Note: the PDK is modified. The flow below ran on IHP SG13G2 with a modified .lib file, in which the cells' delays, pin capacitances and power were randomly rescaled. The results are therefore not those of the original IHP SG13G2. The other PDK files (.lef, .gds, wire RC) are unchanged.

**src/rtl/arith_pkg.sv**
```systemverilog
// Shared types for the sequential arithmetic unit: Y-select modes and FSM states.
package arith_pkg;

  typedef enum logic [1:0] {
    MODE_ADD  = 2'b00,
    MODE_NEG  = 2'b01,
    MODE_ZERO = 2'b10,
    MODE_ONES = 2'b11
  } mode_e;

  typedef enum logic [1:0] {
    IDLE = 2'b00,
    RUN  = 2'b01,
    DONE = 2'b10
  } state_e;

endpackage

```
**src/rtl/arith_slice.sv**
```systemverilog
// Combinational SLICE-bit adder: selects Y from B per mode, runs the ~B+1
// negate chain alongside the ripple carry, and exposes the carry into the MSB.
module arith_slice
  import arith_pkg::*;
#(
  parameter int SLICE = 2
) (
  input  logic [SLICE-1:0] a_s,
  input  logic [SLICE-1:0] b_s,
  input  mode_e            mode,
  input  logic             c_in,
  input  logic             n_in,
  output logic [SLICE-1:0] sum_s,
  output logic             c_out,
  output logic             n_out,
  output logic             c_msb
);

  // Ripple Y-select, negate chain and sum across the slice bits.
  always_comb begin
    logic c;
    logic n;
    logic y;
    c     = c_in;
    n     = n_in;
    y     = 1'b0;
    c_msb = c_in;
    sum_s = '0;
    for (int i = 0; i < SLICE; i++) begin
      unique case (mode)
        MODE_ADD:  y = b_s[i];
        MODE_NEG: begin
          y = ~b_s[i] ^ n;
          n = ~b_s[i] & n;
        end
        MODE_ZERO: y = 1'b0;
        default:   y = 1'b1;
      endcase
      if (i == SLICE - 1) c_msb = c;
      sum_s[i] = a_s[i] ^ y ^ c;
      c        = (a_s[i] & y) | (c & (a_s[i] ^ y));
    end
    c_out = c;
    n_out = n;
  end

endmodule

```
**src/rtl/arith_unit_seq.sv**
```systemverilog
// Multi-cycle D = A + Y + Cin, processed SLICE bits per cycle LSB first,
// with valid/ready handshakes and cout/zero/ovf flags.
//
// state | meaning
// IDLE  | in_ready=1, waiting for operands
// RUN   | one slice per cycle, NSLICE cycles
// DONE  | out_valid=1, result and flags held until out_ready
module arith_unit_seq
  import arith_pkg::*;
#(
  parameter int WIDTH = 8,
  parameter int SLICE = 2
) (
  input  logic             clk,
  input  logic             rst_n,
  input  logic             clr,
  input  logic             in_valid,
  output logic             in_ready,
  input  logic [WIDTH-1:0] a,
  input  logic [WIDTH-1:0] b,
  input  logic             cin,
  input  logic [1:0]       mode,
  output logic             out_valid,
  input  logic             out_ready,
  output logic [WIDTH-1:0] d,
  output logic             cout,
  output logic             zero,
  output logic             ovf
);

  localparam int NSLICE = WIDTH / SLICE;
  localparam int KW     = (NSLICE > 1) ? $clog2(NSLICE) : 1;

  if (WIDTH < 2 || SLICE < 1 || (WIDTH % SLICE) != 0) begin : g_param_check
    $error("arith_unit_seq: WIDTH must be >= 2 and a multiple of SLICE >= 1");
  end

  state_e           state, state_nxt;
  logic [WIDTH-1:0] a_r, b_r, d_sh, sh_nxt, sum_ext;
  mode_e            mode_r;
  logic             carry, ncarry;
  logic [KW-1:0]    k;
  logic             last, load;
  logic [SLICE-1:0] sum_s;
  logic             c_out, n_out, c_msb;

  arith_slice #(.SLICE(SLICE)) u_slice (
    .a_s   (a_r[SLICE-1:0]),
    .b_s   (b_r[SLICE-1:0]),
    .mode  (mode_r),
    .c_in  (carry),
    .n_in  (ncarry),
    .sum_s (sum_s),
    .c_out (c_out),
    .n_out (n_out),
    .c_msb (c_msb)
  );

  assign last    = (state == RUN) && (k == KW'(NSLICE - 1));
  assign load    = (state == IDLE) && in_valid && !clr;
  // New sum slice enters at the top; after NSLICE shifts the result is aligned.
  assign sum_ext = WIDTH'(sum_s);
  assign sh_nxt  = (d_sh >> SLICE) | (sum_ext << (WIDTH - SLICE));

  // State register.
  always_ff @(posedge clk or negedge rst_n) begin
    if (!rst_n) state <= IDLE;
    else        state <= state_nxt;
  end

  // Next-state and handshake outputs; clr overrides every transition.
  always_comb begin
    state_nxt = state;
    in_ready  = 1'b0;
    out_valid = 1'b0;
    unique case (state)
      IDLE: begin
        in_ready = 1'b1;
        if (in_valid) state_nxt = RUN;
      end
      RUN:  if (last) state_nxt = DONE;
      DONE: begin
        out_valid = 1'b1;
        if (out_ready) state_nxt = IDLE;
      end
      default: state_nxt = IDLE;
    endcase
    if (clr) state_nxt = IDLE;
  end

  // Operand capture, per-slice shifting, and result/flag update on the last slice.
  always_ff @(posedge clk or negedge rst_n) begin
    if (!rst_n) begin
      a_r    <= '0;
      b_r    <= '0;
      mode_r <= MODE_ADD;
      carry  <= 1'b0;
      ncarry <= 1'b0;
      k      <= '0;
      d_sh   <= '0;
      d      <= '0;
      cout   <= 1'b0;
      zero   <= 1'b0;
      ovf    <= 1'b0;
    end else if (load) begin
      a_r    <= a;
      b_r    <= b;
      mode_r <= mode_e'(mode);
      carry  <= cin;
      ncarry <= (mode == MODE_NEG);
      k      <= '0;
    end else if (state == RUN && !clr) begin
      a_r    <= a_r >> SLICE;
      b_r    <= b_r >> SLICE;
      carry  <= c_out;
      ncarry <= n_out;
      d_sh   <= sh_nxt;
      k      <= k + KW'(1);
      if (last) begin
        d    <= sh_nxt;
        cout <= c_out;
        ovf  <= c_msb ^ c_out;
        zero <= (sh_nxt == '0);
      end
    end
  end

endmodule
```
**config.mk**
```make
export PLATFORM = ihp-sg13g2
export DESIGN_NAME = arith_unit_seq
export DESIGN_NICKNAME = d
export VERILOG_FILES = /design/src/rtl/arith_pkg.sv /design/src/rtl/arith_slice.sv /design/src/rtl/arith_unit_seq.sv
export SDC_FILE = /design/constraint.sdc
export NUM_CORES = 1
export LEC_CHECK = 0
export BUFFER_PORTS_ARGS = -buffer_cell sg13g2_buf_2
export CORE_MARGIN = 20
export CORE_UTILIZATION = 45
export DETAILED_ROUTE_END_ITERATION = 7
export LIB_FILES = /design/modified/sg13g2_stdcell_typ_1p20V_25C.lib
export PLACE_DENSITY = 0.65
export SYNTH_ARGS = -nofsm -noshare
export SYNTH_HDL_FRONTEND = slang
export SYNTH_SLANG_ARGS = --single-unit
```
**constraint.sdc**
```tcl
create_clock -name clk -period 1.5 [get_ports clk]
set_input_delay 0.3 -clock clk [delete_from_list [all_inputs] [get_ports clk]]
set_output_delay 0.3 -clock clk [all_outputs]
set_load 0.02 [all_outputs]
```
**ihp-sg13g2_excerpts/config.mk**
```make
# Some lines of ihp-sg13g2/config.mk
# A value set with ?= is a default, which the design's own settings replace.
export DONT_USE_CELLS += \
sg13g2_lgcp_1 \
sg13g2_sighold \
sg13g2_slgcp_1 \
sg13g2_dfrbp_2
export IO_PLACER_V ?= Metal2
export IO_PLACER_H ?= Metal3
export CORE_MARGIN ?= 17.5
export PLACE_DENSITY ?= 0.65
export MIN_ROUTING_LAYER    ?= Metal2
export MAX_ROUTING_LAYER    ?= Metal5
```
**ihp-sg13g2_excerpts/tech.lef**
```lef
# Some lines of ihp-sg13g2/lef/sg13g2_tech.lef
LAYER Metal2
  TYPE ROUTING ;
  DIRECTION VERTICAL ;
  PITCH 0.48 ;
  WIDTH 0.20 ;
END Metal2
LAYER Metal3
  TYPE ROUTING ;
  DIRECTION HORIZONTAL ;
  PITCH 0.42 ;
  WIDTH 0.20 ;
END Metal3
LAYER Metal4
  TYPE ROUTING ;
  DIRECTION VERTICAL ;
  PITCH 0.48 ;
  WIDTH 0.20 ;
END Metal4
LAYER Metal5
  TYPE ROUTING ;
  DIRECTION HORIZONTAL ;
  PITCH 0.42 ;
  WIDTH 0.20 ;
END Metal5
# Some lines of ihp-sg13g2/lef/sg13g2_stdcell.lef
SITE CoreSite
  CLASS CORE ;
  SIZE 0.48 BY 3.78 ;
END CoreSite
```
**ihp-sg13g2_excerpts/setRC.tcl**
```tcl
# Some lines of ihp-sg13g2/setRC.tcl
# kohm/um and pF/um, for estimates until the routed wires are extracted.
set_layer_rc -layer Metal2 -resistance 2.53519E-03 -capacitance 1.69121E-04
set_layer_rc -layer Metal3 -resistance 1.54329E-03 -capacitance 1.82832E-04
set_layer_rc -layer Metal4 -resistance 6.31424E-04 -capacitance 1.66454E-04
set_layer_rc -layer Metal5 -resistance 6.84051E-04 -capacitance 8.57431E-05
set_wire_rc -signal -resistance 2.07259E-03 -capacitance 1.73072E-04
set_wire_rc -clock -resistance 2.48603E-03 -capacitance 1.44812E-04
```
**ihp-sg13g2_excerpts/modified/cells.lib**
```liberty
/* Modified .lib (not the original IHP SG13G2 values) */
/* Excerpt of the modified library that the flow read. Cells: for some kinds of gate, the type with
   the most instances after synthesis of run 1. Some cells of the worst setup path after synthesis
   of run 1 are included. Some of that path's arcs have their delay table, with only the index
   points near the path's slews and loads. The other tables are samples, cut to their first index
   points. Other cells, attributes and tables are omitted. */
/* /design/modified/sg13g2_stdcell_typ_1p20V_25C.lib (modified) */
library (sg13g2_stdcell_typ_1p20V_25C) {
  delay_model : table_lookup;
  capacitive_load_unit (1,pf);
  leakage_power_unit : "1pW";
  time_unit : "1ns";
  voltage_unit : "1V";
  nom_voltage : 1.2;
  power_lut_template (POWER_7x7ds1) {
    variable_1 : input_transition_time;
    variable_2 : total_output_net_capacitance;
  }
  lu_table_template (TIMING_DELAY_7x7ds1) {
    variable_1 : input_net_transition;
    variable_2 : total_output_net_capacitance;
  }
  power_lut_template (passive_POWER_7x1ds1) {
    variable_1 : input_transition_time;
  }
  cell (sg13g2_a22oi_1) {
    area : 10.8486;
    cell_leakage_power : 172.193;
    pin (Y) {
      direction : "output";
      function : "!((A1*A2)+(B1*B2))";
      max_capacitance : 0.3;
      timing () {
        related_pin : "A1";
        timing_sense : negative_unate;
        timing_type : combinational;
        cell_rise (TIMING_DELAY_7x7ds1) {
          index_1 ("0.0186, 0.0966, 0.174");
          index_2 ("0.001, 0.0234, 0.039");
          values ( \
            "0.0578606, 0.198539, 0.295043", \
            "0.08777, 0.234176, 0.331079", \
            "0.105556, 0.26384, 0.36161" \
          );
        }
      }
    }
    pin (A1) {
      direction : "input";
      capacitance : 0.00316568;
    }
    pin (A2) {
      direction : "input";
      capacitance : 0.0031576;
    }
    pin (B1) {
      direction : "input";
      capacitance : 0.00309863;
    }
    pin (B2) {
      direction : "input";
      capacitance : 0.0030757;
    }
  }
  cell (sg13g2_and2_1) {
    area : 9.072;
    cell_leakage_power : 111.464;
    pin (X) {
      direction : "output";
      function : "(A*B)";
      max_capacitance : 0.3;
      timing () {
        related_pin : "B";
        timing_sense : positive_unate;
        timing_type : combinational;
        cell_rise (TIMING_DELAY_7x7ds1) {
          index_1 ("0.0186, 0.0966");
          index_2 ("0.001, 0.0234");
          values ( \
            "0.0666125, 0.131325", \
            "0.0956751, 0.161129" \
          );
        }
      }
    }
    pin (A) {
      direction : "input";
      capacitance : 0.00287309;
    }
    pin (B) {
      direction : "input";
      capacitance : 0.00286582;
    }
  }
  cell (sg13g2_buf_1) {
    area : 7.2576;
    cell_leakage_power : 88.2536;
    pin (X) {
      direction : "output";
      function : "A";
      max_capacitance : 0.3;
    }
    pin (A) {
      direction : "input";
      capacitance : 0.00219549;
    }
  }
  cell (sg13g2_buf_4) {
    area : 14.5152;
    pin (X) {
      direction : "output";
      function : "A";
      max_capacitance : 1.2;
      timing () {
        related_pin : "A";
        timing_sense : positive_unate;
        timing_type : combinational;
        cell_fall (TIMING_DELAY_7x7ds1) {
          index_1 ("0.0186, 0.0966");
          index_2 ("0.001, 0.0936");
          values ( \
            "0.0487068, 0.0987839", \
            "0.0778792, 0.128743" \
          );
        }
      }
    }
    pin (A) {
      direction : "input";
      capacitance : 0.00359109;
    }
  }
  cell (sg13g2_dfrbpq_1) {
    area : 48.9888;
    cell_leakage_power : 449.254;
    pin (Q) {
      direction : "output";
      function : "IQ";
      max_capacitance : 0.3;
      timing () {
        related_pin : "CLK";
        timing_sense : non_unate;
        timing_type : rising_edge;
        cell_rise (TIMING_DELAY_7x7ds1) {
          index_1 ("0.0186, 0.0966");
          index_2 ("0.001, 0.0234");
          values ( \
            "0.103166, 0.146227", \
            "0.127963, 0.171403" \
          );
        }
      }
    }
    pin (CLK) {
      direction : "input";
      capacitance : 0.00252041;
      internal_power () {
        rise_power (passive_POWER_7x1ds1) {
          index_1 ("0.0186, 0.0966, 0.174");
          values ( \
            "0.00773276, 0.00746235, 0.00748083" \
          );
        }
      }
    }
    pin (D) {
      direction : "input";
      capacitance : 0.00129185;
    }
    pin (RESET_B) {
      direction : "input";
      capacitance : 0.00462886;
    }
    ff (IQ,IQN) {
      clear : "RESET_B'";
      clocked_on : "CLK";
      next_state : "D";
    }
  }
  cell (sg13g2_inv_1) {
    area : 5.4432;
    cell_leakage_power : 82.5342;
    pin (Y) {
      direction : "output";
      function : "!(A)";
      max_capacitance : 0.3;
      timing () {
        related_pin : "A";
        timing_sense : negative_unate;
        timing_type : combinational;
        cell_rise (TIMING_DELAY_7x7ds1) {
          index_1 ("0.0186, 0.0966");
          index_2 ("0.001, 0.0234");
          values ( \
            "0.0250889, 0.103574", \
            "0.0485967, 0.155402" \
          );
        }
      }
    }
    pin (A) {
      direction : "input";
      capacitance : 0.00375636;
    }
  }
  cell (sg13g2_mux2_1) {
    area : 18.144;
    cell_leakage_power : 160.12;
    pin (X) {
      direction : "output";
      function : "(!S*A0)+(S*A1)";
      max_capacitance : 0.3;
      timing () {
        related_pin : "A0";
        timing_sense : positive_unate;
        timing_type : combinational;
        cell_rise (TIMING_DELAY_7x7ds1) {
          index_1 ("0.0186, 0.0966");
          index_2 ("0.001, 0.0234, 0.039");
          values ( \
            "0.0590995, 0.111927, 0.145133", \
            "0.0856657, 0.138743, 0.172021" \
          );
        }
      }
      internal_power () {
        related_pin : "S";
        rise_power (POWER_7x7ds1) {
          index_1 ("0.0186, 0.0966");
          index_2 ("0.001, 0.0234, 0.039");
          values ( \
            "0.00816909, 0.00851163, 0.00853638", \
            "0.00808689, 0.00841206, 0.00846462" \
          );
        }
      }
    }
    pin (A0) {
      direction : "input";
      capacitance : 0.00314202;
    }
    pin (A1) {
      direction : "input";
      capacitance : 0.00325961;
    }
    pin (S) {
      direction : "input";
      capacitance : 0.00570685;
    }
  }
  cell (sg13g2_nand2_1) {
    area : 7.2576;
    cell_leakage_power : 98.3072;
    pin (Y) {
      direction : "output";
      function : "!(A*B)";
      max_capacitance : 0.3;
      timing () {
        related_pin : "B";
        timing_sense : negative_unate;
        timing_type : combinational;
        cell_fall (TIMING_DELAY_7x7ds1) {
          index_1 ("0.0186, 0.0966, 0.174");
          index_2 ("0.001, 0.0234");
          values ( \
            "0.0340091, 0.12433", \
            "0.0579036, 0.160108", \
            "0.0717521, 0.190468" \
          );
        }
      }
      internal_power () {
        related_pin : "B";
        rise_power (POWER_7x7ds1) {
          index_1 ("0.0186, 0.0966, 0.174");
          index_2 ("0.001, 0.0234, 0.039");
          values ( \
            "0.00138107, 0.00148553, 0.00146805", \
            "0.00127306, 0.00138915, 0.00139283", \
            "0.00135543, 0.00134549, 0.00137176" \
          );
        }
      }
    }
    pin (A) {
      direction : "input";
      capacitance : 0.0024819;
    }
    pin (B) {
      direction : "input";
      capacitance : 0.00256118;
    }
  }
  cell (sg13g2_nor2_1) {
    area : 7.2576;
    cell_leakage_power : 67.9973;
    pin (Y) {
      direction : "output";
      function : "!(A+B)";
      max_capacitance : 0.3;
      timing () {
        related_pin : "B";
        timing_sense : negative_unate;
        timing_type : combinational;
        cell_rise (TIMING_DELAY_7x7ds1) {
          index_1 ("0.0186, 0.0966, 0.174");
          index_2 ("0.001, 0.0234");
          values ( \
            "0.042178, 0.199782", \
            "0.0693988, 0.241794", \
            "0.0841023, 0.281374" \
          );
        }
      }
    }
    pin (A) {
      direction : "input";
      capacitance : 0.00380085;
    }
    pin (B) {
      direction : "input";
      capacitance : 0.00364882;
    }
  }
  cell (sg13g2_o21ai_1) {
    area : 9.072;
    cell_leakage_power : 124.107;
    pin (Y) {
      direction : "output";
      function : "!((A1+A2)*B1)";
      max_capacitance : 0.3;
      timing () {
        related_pin : "A2";
        timing_sense : negative_unate;
        timing_type : combinational;
        cell_rise (TIMING_DELAY_7x7ds1) {
          index_1 ("0.0186, 0.0966");
          index_2 ("0.001, 0.0234");
          values ( \
            "0.0655019, 0.242328", \
            "0.0984451, 0.282231" \
          );
        }
      }
    }
    pin (A1) {
      direction : "input";
      capacitance : 0.00337155;
    }
    pin (A2) {
      direction : "input";
      capacitance : 0.0033406;
    }
    pin (B1) {
      direction : "input";
      capacitance : 0.00320963;
    }
  }
  cell (sg13g2_or4_1) {
    area : 14.5152;
    cell_leakage_power : 150.172;
    pin (X) {
      direction : "output";
      function : "(A+B+C+D)";
      max_capacitance : 0.3;
      timing () {
        related_pin : "A";
        timing_sense : positive_unate;
        timing_type : combinational;
        cell_rise (TIMING_DELAY_7x7ds1) {
          index_1 ("0.0186, 0.0966, 0.174");
          index_2 ("0.001, 0.0234");
          values ( \
            "0.0871395, 0.176976", \
            "0.142713, 0.232352", \
            "0.181115, 0.272347" \
          );
        }
      }
    }
    pin (A) {
      direction : "input";
      capacitance : 0.00339008;
    }
    pin (B) {
      direction : "input";
      capacitance : 0.00327127;
    }
    pin (C) {
      direction : "input";
      capacitance : 0.00322835;
    }
    pin (D) {
      direction : "input";
      capacitance : 0.0031208;
    }
  }
  cell (sg13g2_xnor2_1) {
    area : 14.5152;
    cell_leakage_power : 185.029;
    pin (Y) {
      direction : "output";
      function : "!(A^B)";
      max_capacitance : 0.3;
      timing () {
        related_pin : "A";
        timing_sense : non_unate;
        timing_type : combinational;
        cell_rise (TIMING_DELAY_7x7ds1) {
          index_1 ("0.0186, 0.0966, 0.174");
          index_2 ("0.001, 0.0234, 0.039");
          values ( \
            "0.0647314, 0.221834, 0.328853", \
            "0.097506, 0.260114, 0.367566", \
            "0.117866, 0.293177, 0.401557" \
          );
        }
      }
    }
    pin (A) {
      direction : "input";
      capacitance : 0.00618397;
    }
    pin (B) {
      direction : "input";
      capacitance : 0.00559714;
    }
  }
}
```
# results with the modified .lib
# --- After elaboration in Yosys (flattened, before gate mapping) ---
# Index checks and enable logic that the tools add are counted.
word_totals:
  register_bits: 43
  inputBits: 24
  elab_cells: 74
  out_inout_bits: 13
classes:
  reduce_logical: 12
  eq_ne: 9
  mux: 21
  n_addsub: 1
  n_bitwise: 19
ops:
  columns: ["operator", "n"]
  rows:
  - ["$mux W8", 4]
  - ["$mux W2", 6]
  - ["$ne A3 B3 Y1 const B", 3]
  - ["$logic_not A8 Y1", 1]
  - ["$mux W1", 8]
  - ["$or A6 B8 Y8", 1]
  - ["$xor A1 B1 Y1", 7]
  - ["$and A1 B1 Y1", 6]
  - ["$eq A2 B1 Y1 const B", 3]
  - ["$eq A2 B2 Y1 const B", 3]
  - ["$pmux W1 S3", 2]
  - ["$pmux W2 S3", 1]
  - ["$reduce_and A3 Y1", 2]
  - ["$logic_and A1 B1 Y1", 4]
  - ["$logic_not A2 Y1", 2]
  - ["$not A1 Y1", 3]
  - ["$add A2 B1 Y2 const B", 1]
  - ["$or A1 B1 Y1", 2]
  - ["$reduce_and A2 Y1", 1]
  - ["$reduce_bool A2 Y1", 1]
  - ["$logic_not A1 Y1", 1]

# --- Longest topological paths before layout ---
# Gate-level depths: netlist of run 1.
depth:
  word_depth: 10
  depth_mapped: 8
  ltp_nobuf: 6

# --- Cells and area by module ---
# Synthesis of run 1 repeated with hierarchy kept, for this count alone.
hier_totals:
  cells_unflattened: 168
  area_unflattened_um2: 3370.6
by_module_without_submodules:
  columns: ["module", "n_inst", "area_each_um2", "seq_area_each_um2", "cells_per_inst"]
  rows:
  - ["arith_unit_seq", 1, 3107.5, 2008.5, 143]
  - ["arith_slice", 1, 263.1, 0.0, 25]

# --- Least setup slack after synthesis of run 1 ---
# Ideal clock, no wire load.
synth_timing:
  path_type: "input -> register"
  start: "in clr"
  end: "reg zero"
  setup_slack_ps: 370
  arrival_time_ps: 1043
  setup_ps: 86
  required_ps: 1414
  path_buffers: 2
  path_stages: 8
  cell_sequence: "nor2_1 > and2_1 > buf_1 > nand3_1 > buf_4 > nor4_1 > nand2_1 > o21ai_1"
synth_between:
  elab_chain_len: 4
  word_cells_on_any_way: 5
  cone_classes: "1 x bitwise; 4 x reduce/logical"
synth_lines:
  columns: ["item", "line_no", "text"]
  rows:
  - ["from (decl)", "arith_unit_seq.sv:16", "input logic clr,"]
  - ["$logic_not A1 Y1 (*)", "arith_unit_seq.sv:60, arith_unit_seq.sv:112", null]
  - ["$logic_and A1 B1 Y1", "arith_unit_seq.sv:60", "assign load = (state == IDLE) && in_valid && !clr;"]
  - ["$not A1 Y1 (no source line)", null, null]
  - ["$reduce_and A3 Y1 (no source line) (*)", null, null]
  - ["to (signal assigned)", "arith_unit_seq.sv:123", "zero <= (sh_nxt == '0);"]
  - ["to (decl)", "arith_unit_seq.sv:27", "output logic zero,"]
# Every way passes the cells marked *; elsewhere a longest branch is shown, timed or not.
# A chain may end at the register's enable or synchronous reset.

# --- Worst setup path after layout of run 1 ---
layout_timing:
  start: "reg mode_r[0]"
  end: "reg d_sh[7]"
layout_between:
  elab_chain_len: 7
  word_cells_on_any_way: 14
  cone_classes: "2 x eq/ne; 3 x mux; 8 x bitwise; 1 x reduce/logical"
layout_lines:
  columns: ["item", "line_no", "text"]
  rows:
  - ["from (decl)", "arith_unit_seq.sv:40", "mode_e mode_r;"]
  - ["from (signal assigned)", "arith_unit_seq.sv:108", "mode_r <= mode_e'(mode);"]
  - ["$eq A2 B1 Y1 (tied with other cells)", "arith_slice.sv:30", "unique case (mode)"]
  - ["$mux W1 or $pmux W1 S3 (tied branches)", "arith_slice.sv:30", null]
  - ["$xor A1 B1 Y1 (on tied branches)", "arith_slice.sv:33, arith_slice.sv:41", null]
  - ["$pmux W1 S3 or $and A1 B1 Y1 (tied branches)", "arith_slice.sv:30, arith_slice.sv:41", null]
  - ["$xor A1 B1 Y1 or $or A1 B1 Y1 (tied branches)", "arith_slice.sv:40, arith_slice.sv:41", null]
  - ["$xor A1 B1 Y1 (*)", "arith_slice.sv:40", "sum_s[i] = a_s[i] ^ y ^ c;"]
  - ["$or A6 B8 Y8 (*)", "arith_unit_seq.sv:63", "assign sh_nxt = (d_sh >> SLICE) | (sum_ext << (WIDTH - SLICE));"]
  - ["to (signal assigned)", "arith_unit_seq.sv:117", "d_sh <= sh_nxt;"]
  - ["to (decl)", "arith_unit_seq.sv:39", "logic [WIDTH-1:0] a_r, b_r, d_sh, sh_nxt, sum_ext;"]
# Marked as above.

# --- Cells and area after synthesis of run 1, for the excerpt's cell types ---
synth_cell_usage:
  columns: ["lib_cell", "n", "area_um2"]
  rows:
  - ["dfrbpq_1", 41, 2008.5]
  - ["nand2_1", 34, 246.8]
  - ["a22oi_1", 18, 195.3]
  - ["mux2_1", 13, 235.9]
  - ["nor2_1", 9, 65.3]
  - ["o21ai_1", 8, 72.6]
  - ["buf_1", 6, 43.5]
  - ["inv_1", 6, 32.7]
  - ["xnor2_1", 5, 72.6]
  - ["and2_1", 2, 18.1]
  - ["buf_4", 1, 14.5]
  - ["or4_1", 1, 14.5]
  - ["other types (18)", 25, 297.6]
  - ["total", 169, 3317.9]

# --- Slew, load and delay along the worst setup path after synthesis of run 1 ---
# Ideal clock, no wire load.
synth_path_start:
  path_type: "input -> register"
  port_arrival_ns: 0.3000
synth_path_arcs:
  columns: ["lib_cell", "arc", "edge_in_out", "input_slew_ns", "load_pF", "cell_delay_ns", "out_arrival_ns"]
  rows:
  - ["nor2_1", "B -> Y", "fall -> rise", 0.0000, 0.0056, 0.0672, 0.3672]
  - ["and2_1", "B -> X", "rise -> rise", 0.0788, 0.0022, 0.0926, 0.4598]
  - ["buf_1", "A -> X", "rise -> rise", 0.0233, 0.0330, 0.1124, 0.5723]
  - ["nand3_1", "C -> Y", "rise -> fall", 0.1110, 0.0034, 0.0985, 0.6708]
  - ["buf_4", "A -> X", "fall -> fall", 0.0578, 0.0199, 0.0737, 0.7445]
  - ["nor4_1", "C -> Y", "fall -> rise", 0.0244, 0.0027, 0.1419, 0.8864]
  - ["nand2_1", "B -> Y", "rise -> fall", 0.1324, 0.0032, 0.0749, 0.9612]
  - ["o21ai_1", "A2 -> Y", "fall -> rise", 0.0520, 0.0013, 0.0819, 1.0431]
synth_capture:
  arrival_time_ns: 1.0431
  required_ns: 1.4136
  setup_slack_ns: 0.3705

# results with the modified .lib
==> summary.txt, run 1 <==
Global routing
  • Pin count of the biggest net entering global routing: 9
  • First-pass GRT wire length: approximately 8.9 mm
  • Initial antenna violation count: 0
  • Number of global-route vias before repair: roughly 1400
  • Gr usage total: 5.156%
  • GRT overflow: 0

Routing
  • WL/cell: 24.34 um
  • Initial DRC count: 58
  • DR WL Metal3: 2.658 mm
  • Vias per cell: 5.832
  • Metal4 wire length: 56 um
  • DR pass1 iterations: 4
  • Vias: 1353
  • # DRC: 0
  • Post-Route WL: around 5.6 mm
  • Antenna-violating nets left: 0
  • Metal2 wire length: 2.933 mm

Pwr
  • P_leak: ~250 nW
  • Maximum vdd drop: 0.006316 V
  • Pwr/cell area: 718.1 nW/um^2

Floorplan
  • Tapcells: 0
  • Cell Rows: 22
  • Initial Util: between 40% and 50%
  • Core box area: ~7000 um^2
  • Die ar.: 15840 um^2
  • Die height: ~130 um
  • Die X: 125.9 um
  • I/O pin cnt: 37

Placement
  • GPL Wtd Cong: around 0.53
  • # port buffers: 36
  • Placed Cells: ~220
  • Worst slack, placed: around 0.2 ns
  • Final HPWL DP: 4.510 mm

Clock tree
  • Clk slew on worst S/H paths: 0.03 ns
  • CTS tree: built
  • Root buffer cell: buf_4
  • Longest Clk Path Bufs: 2
  • Total CTS buffers: 9
  • # H-tree levels: 3
  • CTS Hold Bufs: 0
  • Post-CTS Resized: 0
  • Worst-skew pair later-pin latency: around 0.17 ns
  • TritonCTS Sinks: 41
  • Post-CTS Setup Repair Bufs: 0

Timing
  • Fin. max-slew vios: 0
  • RSZ-0062 raised after global routing: false
  • Final setup margin: 0.2254 ns
  • Period utilization: 84.97%
  • Max-fanout violation count: 0
  • Actual slew at the worst max-slew pin: between 0.3 and 0.4 ns
  • Setup TNS Final: 0 ns
  • Min cycle time layout: 1.275 ns
  • F_max: 0.7846 GHz
  • Clk_skew: between 0.003 and 0.004 ns
  • Final Hold Violating Endpoints: 0
  • Slew headroom: 86.39%
  • Final setup viols: 0

Finish
  • N_diodes: 0
  • Non-filler cells, final: between 200 and 250
  • Fraction of layout cells with a size suffix above 1: 25.43%
  • Nets: between 200 and 300
  • Area grow syn2layout: 17.93%
  • Fill cell count: 383

Synth
  • Synthesized-area fraction occupied by and/or/nand/nor cells: 16.52%
  • Commonest cells post-synth: dfrbpq_1 (41), nand2_1 (34), a22oi_1 (18)
  • Share of the synthesized area in the top cell type: 60.54%
  • Leading register cell type out of synthesis: dfrbpq_1
  • Synth area leader: dfrbpq_1
  • XOR/XNOR Fraction of Synth Area: 2.625%
  • Mapped Cells: 169
  • Area contributors post-synth: dfrbpq_1 (61%), nand2_1 (7.4%), mux2_1 (7.1%), a22oi_1 (5.9%), o21ai_1 (2.2%)
  • Average size of a mapped cell: 19.64 um^2
  • Post-synthesis compound-gate area fraction: between 9 and 10%
  • Flops & latches, synth: about 40
  • Post-synthesis mux area share: slightly below 8%
  • Syn Std Cell Area: 3319 um^2
  • YS warnings: 1
  • Mapped Nets: 193
  • Dominant combinational cell family by area after synthesis: simple AND/OR/NAND/NOR gates
  • Most common cell in the netlist: dfrbpq_1
  • Register area share after synthesis: 60.54%
  • Synth unique cells: 30

Critical path
  • Max FO, Critical Path: 7
  • Crit Path Category: flip-flop to flip-flop
  • CP required: 1.59 ns
  • Startpoint types: flip-flop
  • Crit end category: flip-flop
  • Critical path arrival: 1.36 ns

Run status
  • Status: completed

Flow run
  • Max Cap Viol: 0

Min path
  • Hold Crit Class: flip-flop to flip-flop
cells by family after synthesis:
kind of cell | after synthesis
AO/OA/AOI/OAI | 31
XOR/XNOR | 6
buffers and inverters | 13
flip-flops | 41
multiplexers | 14
AND/OR/NAND/NOR | 64
flip-flops by register name (all words and copies together), names as in the netlist:
signal	flops
a_r	8
ovf	1
carry	1
ncarry	1
b_r	8
zero	1
d	8
d_sh	6
mode_r	2
cout	1
k	2
state	2
power breakdown:
| group | internal [mW] | total, mW | switching [mW] |
|---|---|---|---|
| Sequential | 1.40 | 1.59 | 0.189 |
| Combinational | 0.321 | 0.683 | 0.363 |
| Clock | 0.312 | 0.542 | 0.229 |
final cells by class:
type	instances	area (um^2)	share of cell area, %
repair buffers	54	459.0	11.73
inverters	6	32.66	0.8345
multi-input cells	115	1219	31.15
flip-flops and latches	41	2009	51.32
clock buffers	16	194.1	4.961
cells in the final DEF (no fill, tap or decap), drive strengths merged:
| cell | Yosys | routed |
|---|---|---|
| buf | 7 | 70 |
| dfrbpq | 41 | 41 |
| nand2 | 34 | 34 |
| a22oi | 18 | 18 |
| mux2 | 14 | 14 |
| nor2 | 9 | 9 |
| o21ai | 8 | 8 |
| inv | 6 | 6 |
| xnor2 | 5 | 5 |
| nor2b | 5 | 5 |
| nor3 | 4 | 4 |
| nand2b | 3 | 3 |
| a21oi | 3 | 3 |
| and2 | 2 | 2 |
| nor4 | 2 | 2 |
| a221oi | 1 | 1 |
| nand3 | 1 | 1 |
| or2 | 1 | 1 |
| and4 | 1 | 1 |
| a21o | 1 | 1 |
| or4 | 1 | 1 |
| nand3b | 1 | 1 |
| xor2 | 1 | 1 |
final timing paths:
path,slack [ns],endpoint,start,cells past startpoint
max in group asynchronous,0.88,d[0]$_DFFE_PN0P_,rst_n,3
max reg2reg,0.23,d_sh[7]$_DFFE_PN0P_,mode_r[0]$_DFFE_PN0P_,5
max,0.23,d_sh[7]$_DFFE_PN0P_,mode_r[0]$_DFFE_PN0P_,5
min reg2reg,0.21,zero$_DFFE_PN0P_,zero$_DFFE_PN0P_,2
min,0.21,zero$_DFFE_PN0P_,zero$_DFFE_PN0P_,2
min in group asynchronous,0.28,a_r[0]$_DFFE_PN0P_,rst_n,1
per-stage QoR:
step | cell area [um^2] | util [%] | hold slack [ns] | power, mW
after floorplan | 3319 | - | 0.1911 | 2.027
after global placement | 3720 | 52.35 | 0.2005 | 2.260
after detailed placement | 3720 | 52.35 | 0.2047 | 2.293
after CTS | 3914 | 55.08 | 0.2111 | 2.844
after global routing | 3914 | 55.08 | 0.2214 | 2.985
final | 3914 | 55.08 | 0.2079 | 2.811
per-layer routing:
layer	vias to the layer above	global-route usage [%]	share of wire, %
Metal1	741	-	-
Metal2	597	12.60	52
Metal3	15	8.517	47
Metal4	0	0	0.99
Metal5	-	0	0
worst max-delay path: stages (launching register included):
cell      delay (ns)
dfrbpq_1        0.16
nor2b_1         0.14
a221oi_1        0.13
o21ai_1         0.34
xnor2_1         0.30
mux2_2          0.12
(Power assumes the default switching activity.)
==> inputs of run 2 (changes only) <==
==> constraint.sdc (replaced) <==
create_clock -name clk -period 1.2 [get_ports clk]
set_input_delay 0.24 -clock clk [delete_from_list [all_inputs] [get_ports clk]]
set_output_delay 0.24 -clock clk [all_outputs]
set_load 0.02 [all_outputs]
# results with the modified .lib
==> summary.txt, run 2 (synthesis gave the netlist of run 1 again) <==
Timing
  • Final Hold Violating Endpoints: 0
  • Actual slew at the worst max-slew pin: approximately 0.42 ns
  • Period utilization: 89.09%
  • RSZ-0062 raised after global routing: false
  • Fin. max-slew vios: 0
  • Setup TNS Final: 0 ns
  • Min cycle time layout: 1.069 ns
  • Max-fanout violation count: 0
  • F_max: 0.9354 GHz
  • Final setup viols: 0
  • Hold Slack: 0.2053 ns
  • Slew headroom: 83.22%
  • Clk_skew: 0.002557 ns

Routing
  • WL/cell: 23.93 um
  • # DRC: 0
  • Vias: between 1000 and 1500
  • Post-Route WL: approximately 5.7 mm
  • Vias per cell: 5.710
  • DR pass1 iterations: 3
  • Initial DRC count: 36
  • Antenna-violating nets left: 0

Critical path
  • CP peak stage delay: 0.20 ns
  • Startpoint types: flip-flop
  • CP max-delay cell: xnor2_1
  • CP Buf/Inv Count: 0
  • Crit end category: flip-flop
  • Critical path arrival: 1.15 ns
  • Max FO, Critical Path: 5
  • Crit-path cells: nand2b_2 > and4_1 > nor3_2 > xnor2_1 > xnor2_1 > o21ai_1
  • CP top delay family: simple AND/OR/NAND/NOR gates
  • Most used cell, CP: xnor2_1
  • Crit Path Category: flip-flop to flip-flop
  • CP required: 1.28 ns

Placement
  • GPL Wtd Cong: 0.5157
  • Placed Cells: between 200 and 250
  • # port buffers: 36
  • Final HPWL DP: 4.519 mm

Flow run
  • Max Cap Viol: 0

Finish
  • Fraction of layout cells with a size suffix above 1: between 20 and 25%
  • Non-filler cells, final: 238
  • Multi-input gate area: 1219 um^2
  • Nets: around 260
  • Commonest non-fill, non-tap cell in the layout: buf_2
  • Fill cell count: 393
  • Top Registers: a_r (8), b_r (8), d (8)
  • Area grow syn2layout: 19.25%
  • Commonest non-fill, non-tap cells in the layout: buf_2 (44), dfrbpq_1 (41), nand2_1 (34)
  • Final Util: 55.69%
  • Register Area: 2009 um^2
  • N_diodes: 0

Pwr
  • Power, Total: approximately 3.6 mW
  • Pwr/cell area: 901.5 nW/um^2
  • Maximum vdd drop: between 0.007 and 0.008 V
  • P_leak: 247.0 nW

Floorplan
  • Cell Rows: 22
  • Core box area: slightly above 7000 um^2
  • Tapcells: 0
  • I/O pin cnt: 37
  • Die height: 125.9 um
  • Die X: about 130 um
  • Initial Util: 46.71%
  • Die ar.: around 16000 um^2

Clock tree
  • CTS tree: built
  • CTS Hold Bufs: 0
  • Worst-skew pair later-pin latency: 0.17 ns
  • Total CTS buffers: 9
  • TritonCTS Sinks: between 40 and 50
  • Root buffer cell: buf_4
  • Longest Clk Path Bufs: 2
  • Clk slew on worst S/H paths: 0.03 ns
  • Post-CTS Resized: 0
  • # H-tree levels: 3

Global routing
  • Pin count of the biggest net entering global routing: 9
  • First-pass GRT wire length: 9.144 mm
  • Initial antenna violation count: 0
  • GRT overflow: 0
  • Gr usage total: 5.298%
  • Number of global-route vias before repair: roughly 1500

Run status
  • Status: completed

Min path
  • Hold Crit Class: flip-flop to flip-flop
run 2: cell count changes in the layout (fill, tap and decap cells not counted):
| cell | before | now |
|---|---|---|
| buf_1 | 17 | 23 |
run 2: layer usage:
layer / share of wire [%] / up-vias / global-route usage [%] / wire [um]
Metal1: - / 754 / - / -
Metal3: 46 / 8 / 8.585 / 2630
Metal4: 0.44 / 0 / 0 / 25
Metal5: 0 / - / 0 / 0
Metal2: 53 / 597 / 13.17 / 3039
run 2: power breakdown:
| part | total, mW | internal (mW) | switching (mW) |
|---|---|---|---|
| sequential | 1.98 | 1.74 | 0.236 |
| clock | 0.674 | 0.390 | 0.283 |
| combinational | 0.913 | 0.445 | 0.468 |
| total | 3.57 | 2.58 | 0.987 |
run 2: repair_timing:
item	in CTS	in global routing
hold endpoints to repair	0	0
endpoints found under the setup margin	0	1
setup buffers	0	1
run 2: worst register-to-register path, delay by kind of cell (launching register included):
family,cells,stage delay [ns]
xor gates and xnor gates,2,0.36
AOI/OAI and AO/OA,1,0.12
and+or+nand+nor,3,0.36
DFF,1,0.14
run 2: layout make-up:
cell class              instances  area share, %
flip-flops and latches         41          50.76
repair buffers                 60          12.70
inverters                       6         0.8253
clock buffers                  16          4.906
multi-input cells             115          30.81
run 2: worst paths after layout:
| path | start | to | slack [ns] | cells after the start |
|---|---|---|---|---|
| max | b_r[0]$_DFFE_PN0P_ | zero$_DFFE_PN0P_ | 0.13 | 6 |
| min | a_r[3]$_DFFE_PN0P_ | a_r[3]$_DFFE_PN0P_ | 0.21 | 2 |
| max reg2reg | b_r[0]$_DFFE_PN0P_ | zero$_DFFE_PN0P_ | 0.13 | 6 |
| min reg2reg | a_r[3]$_DFFE_PN0P_ | a_r[3]$_DFFE_PN0P_ | 0.21 | 2 |
| max in group asynchronous | rst_n | mode_r[0]$_DFFE_PN0P_ | 0.69 | 3 |
| min in group asynchronous | rst_n | b_r[6]$_DFFE_PN0P_ | 0.23 | 1 |
run 2: per-stage QoR:
step                cell area (um^2)  setup WS, ns
detailed placement              3754       0.05059
global placement                3754       0.08754
global route                    3957       0.04689
CTS                             3948       0.07230
finish                          3957        0.1309
floorplan                       3319        0.1154
==> inputs of run 3 (changes only) <==
--- a/config.mk
+++ b/config.mk
@@ -9,6 +9,7 @@
 export CORE_MARGIN = 20
 export CORE_UTILIZATION = 45
 export DETAILED_ROUTE_END_ITERATION = 7
+export GPL_TIMING_DRIVEN = 0
 export LIB_FILES = /design/modified/sg13g2_stdcell_typ_1p20V_25C.lib
 export PLACE_DENSITY = 0.65
 export SYNTH_ARGS = -nofsm -noshare
# results with the modified .lib
==> summary.txt, run 3 (synthesis gave the netlist of run 1 again) <==
Finish
  • Area grow syn2layout: 21.05%
  • Commonest non-fill, non-tap cell in the layout: buf_2
  • Final Util: 56.54%
  • Commonest non-fill, non-tap cells in the layout: buf_2 (47), dfrbpq_1 (41), nand2_1 (34)
  • Fraction of layout cells with a size suffix above 1: 27.80%
  • Nets: 260
  • Top Registers: a_r (8), b_r (8), d (8)
  • N_diodes: 0

Placement
  • GPL Wtd Cong: 0.5136
  • # port buffers: 36
  • Worst slack, placed: -0.2207 ns
  • Final HPWL DP: 4.673 mm

Critical path
  • Startpoint types: flip-flop
  • Crit Path Category: flip-flop to flip-flop
  • Crit-path cells: nand2b_2 > a221oi_1 > o21ai_1 > buf_2 > buf_1 > nor2b_1 > a22oi_1 > o21ai_1
  • CP peak stage delay: around 0.22 ns
  • Crit end category: flip-flop
  • Max FO, Critical Path: 5
  • Critical path arrival: 1.17 ns
  • R2r worst-path depth: 8
  • CP max-delay cell: a221oi_1
  • CP required: around 1.3 ns
  • Most used cell, CP: o21ai_1

Routing
  • DR WL Metal3: 2.863 mm
  • Antenna-violating nets left: 0
  • Metal2 wire length: ~3.2 mm
  • Post-Route WL: 6.108 mm
  • DR pass1 iterations: 4
  • # DRC: 0
  • WL/cell: 25.34 um
  • Metal4 wire length: about 42 um
  • Vias: 1417
  • Vias per cell: approximately 5.9
  • Initial DRC count: 64

Clock tree
  • # H-tree levels: 3
  • Root buffer cell: buf_4
  • Total CTS buffers: 9
  • CTS tree: built
  • CTS Hold Bufs: 0
  • Clk slew on worst S/H paths: 0.03 ns
  • Longest Clk Path Bufs: 2
  • Worst-skew pair later-pin latency: 0.17 ns
  • TritonCTS Sinks: 41

Floorplan
  • I/O pin cnt: 37
  • Die X: roughly 130 um
  • Cell Rows: 22
  • Initial Util: 46.71%
  • Die height: 125.9 um
  • Core box area: 7105 um^2
  • Tapcells: 0
  • Die ar.: 15840 um^2

Global routing
  • First-pass GRT wire length: between 9 and 10 mm
  • Pin count of the biggest net entering global routing: 9
  • GRT overflow: 0
  • Gr usage total: approximately 5.6%
  • Number of global-route vias before repair: 1479
  • Initial antenna violation count: 0

Timing
  • Min cycle time layout: between 1 and 1.5 ns
  • F_max: about 0.92 GHz
  • Hold Slack: just over 0.2 ns
  • Fin. max-slew vios: 0
  • Slew headroom: between 90% and 100%
  • Period utilization: between 90 and 100%
  • RSZ-0062 raised after global routing: false
  • Final setup viols: 0
  • Final Hold Violating Endpoints: 0
  • Actual slew at the worst max-slew pin: 0.2425 ns
  • Max-fanout violation count: 0
  • Final setup margin: about 0.12 ns
  • Clk_skew: 0.002112 ns

Pwr
  • Clock Power Share: approximately a fifth
  • Pwr/cell area: 902.7 nW/um^2
  • Comb power frac: a little over a quarter
  • Net Switching: 1.029 mW
  • Power, Total: 3.626 mW
  • Maximum vdd drop: 0.006457 V
  • P_leak: 242.8 nW
  • Internal: between 2 and 3 mW
  • Switching share of power: between 20% and 30%
  • Sequential power share: 54.8%

Min path
  • Hold depth: 2
  • Hold Crit Class: flip-flop to flip-flop

Run status
  • Status: completed

Flow run
  • Max Cap Viol: 0
## run 3: path summary, 6_finish.rpt
path                                     from                  to  slack, ns
max reg2reg                b_r[0]$_DFFE_PN0P_     ovf$_DFFE_PN0P_       0.12
min in group asynchronous               rst_n    k[1]$_DFFE_PN0P_       0.33
max                        b_r[0]$_DFFE_PN0P_     ovf$_DFFE_PN0P_       0.12
min reg2reg                a_r[3]$_DFFE_PN0P_  a_r[3]$_DFFE_PN0P_       0.21
min                        a_r[3]$_DFFE_PN0P_  a_r[3]$_DFFE_PN0P_       0.21
max in group asynchronous               rst_n    d[1]$_DFFE_PN0P_       0.65
## run 3: worst max-delay path, delay by kind of cell, from the launching register on
kind,cells,cell delay (ns)
buffers and inverters,2,0.15
AO/OA/AOI/OAI,4,0.52
AND/OR/NAND/NOR,2,0.20
flip-flops,1,0.14
## run 3: repair_timing
item | in CTS | in global routing
endpoints found under the setup margin | 13 | 20
pin swaps | 1 | 4
setup buffers | 2 | 5
gates resized for setup | 1 | 5
## run 3: layer usage
| layer | vias up | part of all wire (%) | track usage [%] |
|---|---|---|---|
| Metal1 | 760 | - | - |
| Metal2 | 642 | 52 | 13.95 |
| Metal3 | 15 | 47 | 8.991 |
| Metal4 | 0 | 0.69 | 0 |
| Metal5 | - | 0 | 0 |
## run 3: through the flow
stage          std cells  TNS, ns  cell area [um^2]
4_1_cts              236        0              3954
3_3_place_gp         205   -1.542              3645
3_5_place_dp         218   -3.471              3739
2_1_floorplan        169        0              3319
5_1_grt              241        0              4017
6_report             241        0              4017
## run 3: power by group through the flow
stage,registers [mW],logic (mW),clock network (mW)
floorplan,2.00,0.537,0
global placement,1.97,0.827,0
detailed placement,2.00,0.866,0
CTS,1.99,0.894,0.712
global route,2.04,1.05,0.763
finish,1.99,0.944,0.695
## run 3: final cells by class
class	count	area [um^2]
sequential	41	2009
inverter	6	32.66
multi-input combinational	115	1237
timing repair buffer	56	486.3
fill	398	3088
clock buffer	16	194.1
buffer	7	58.06
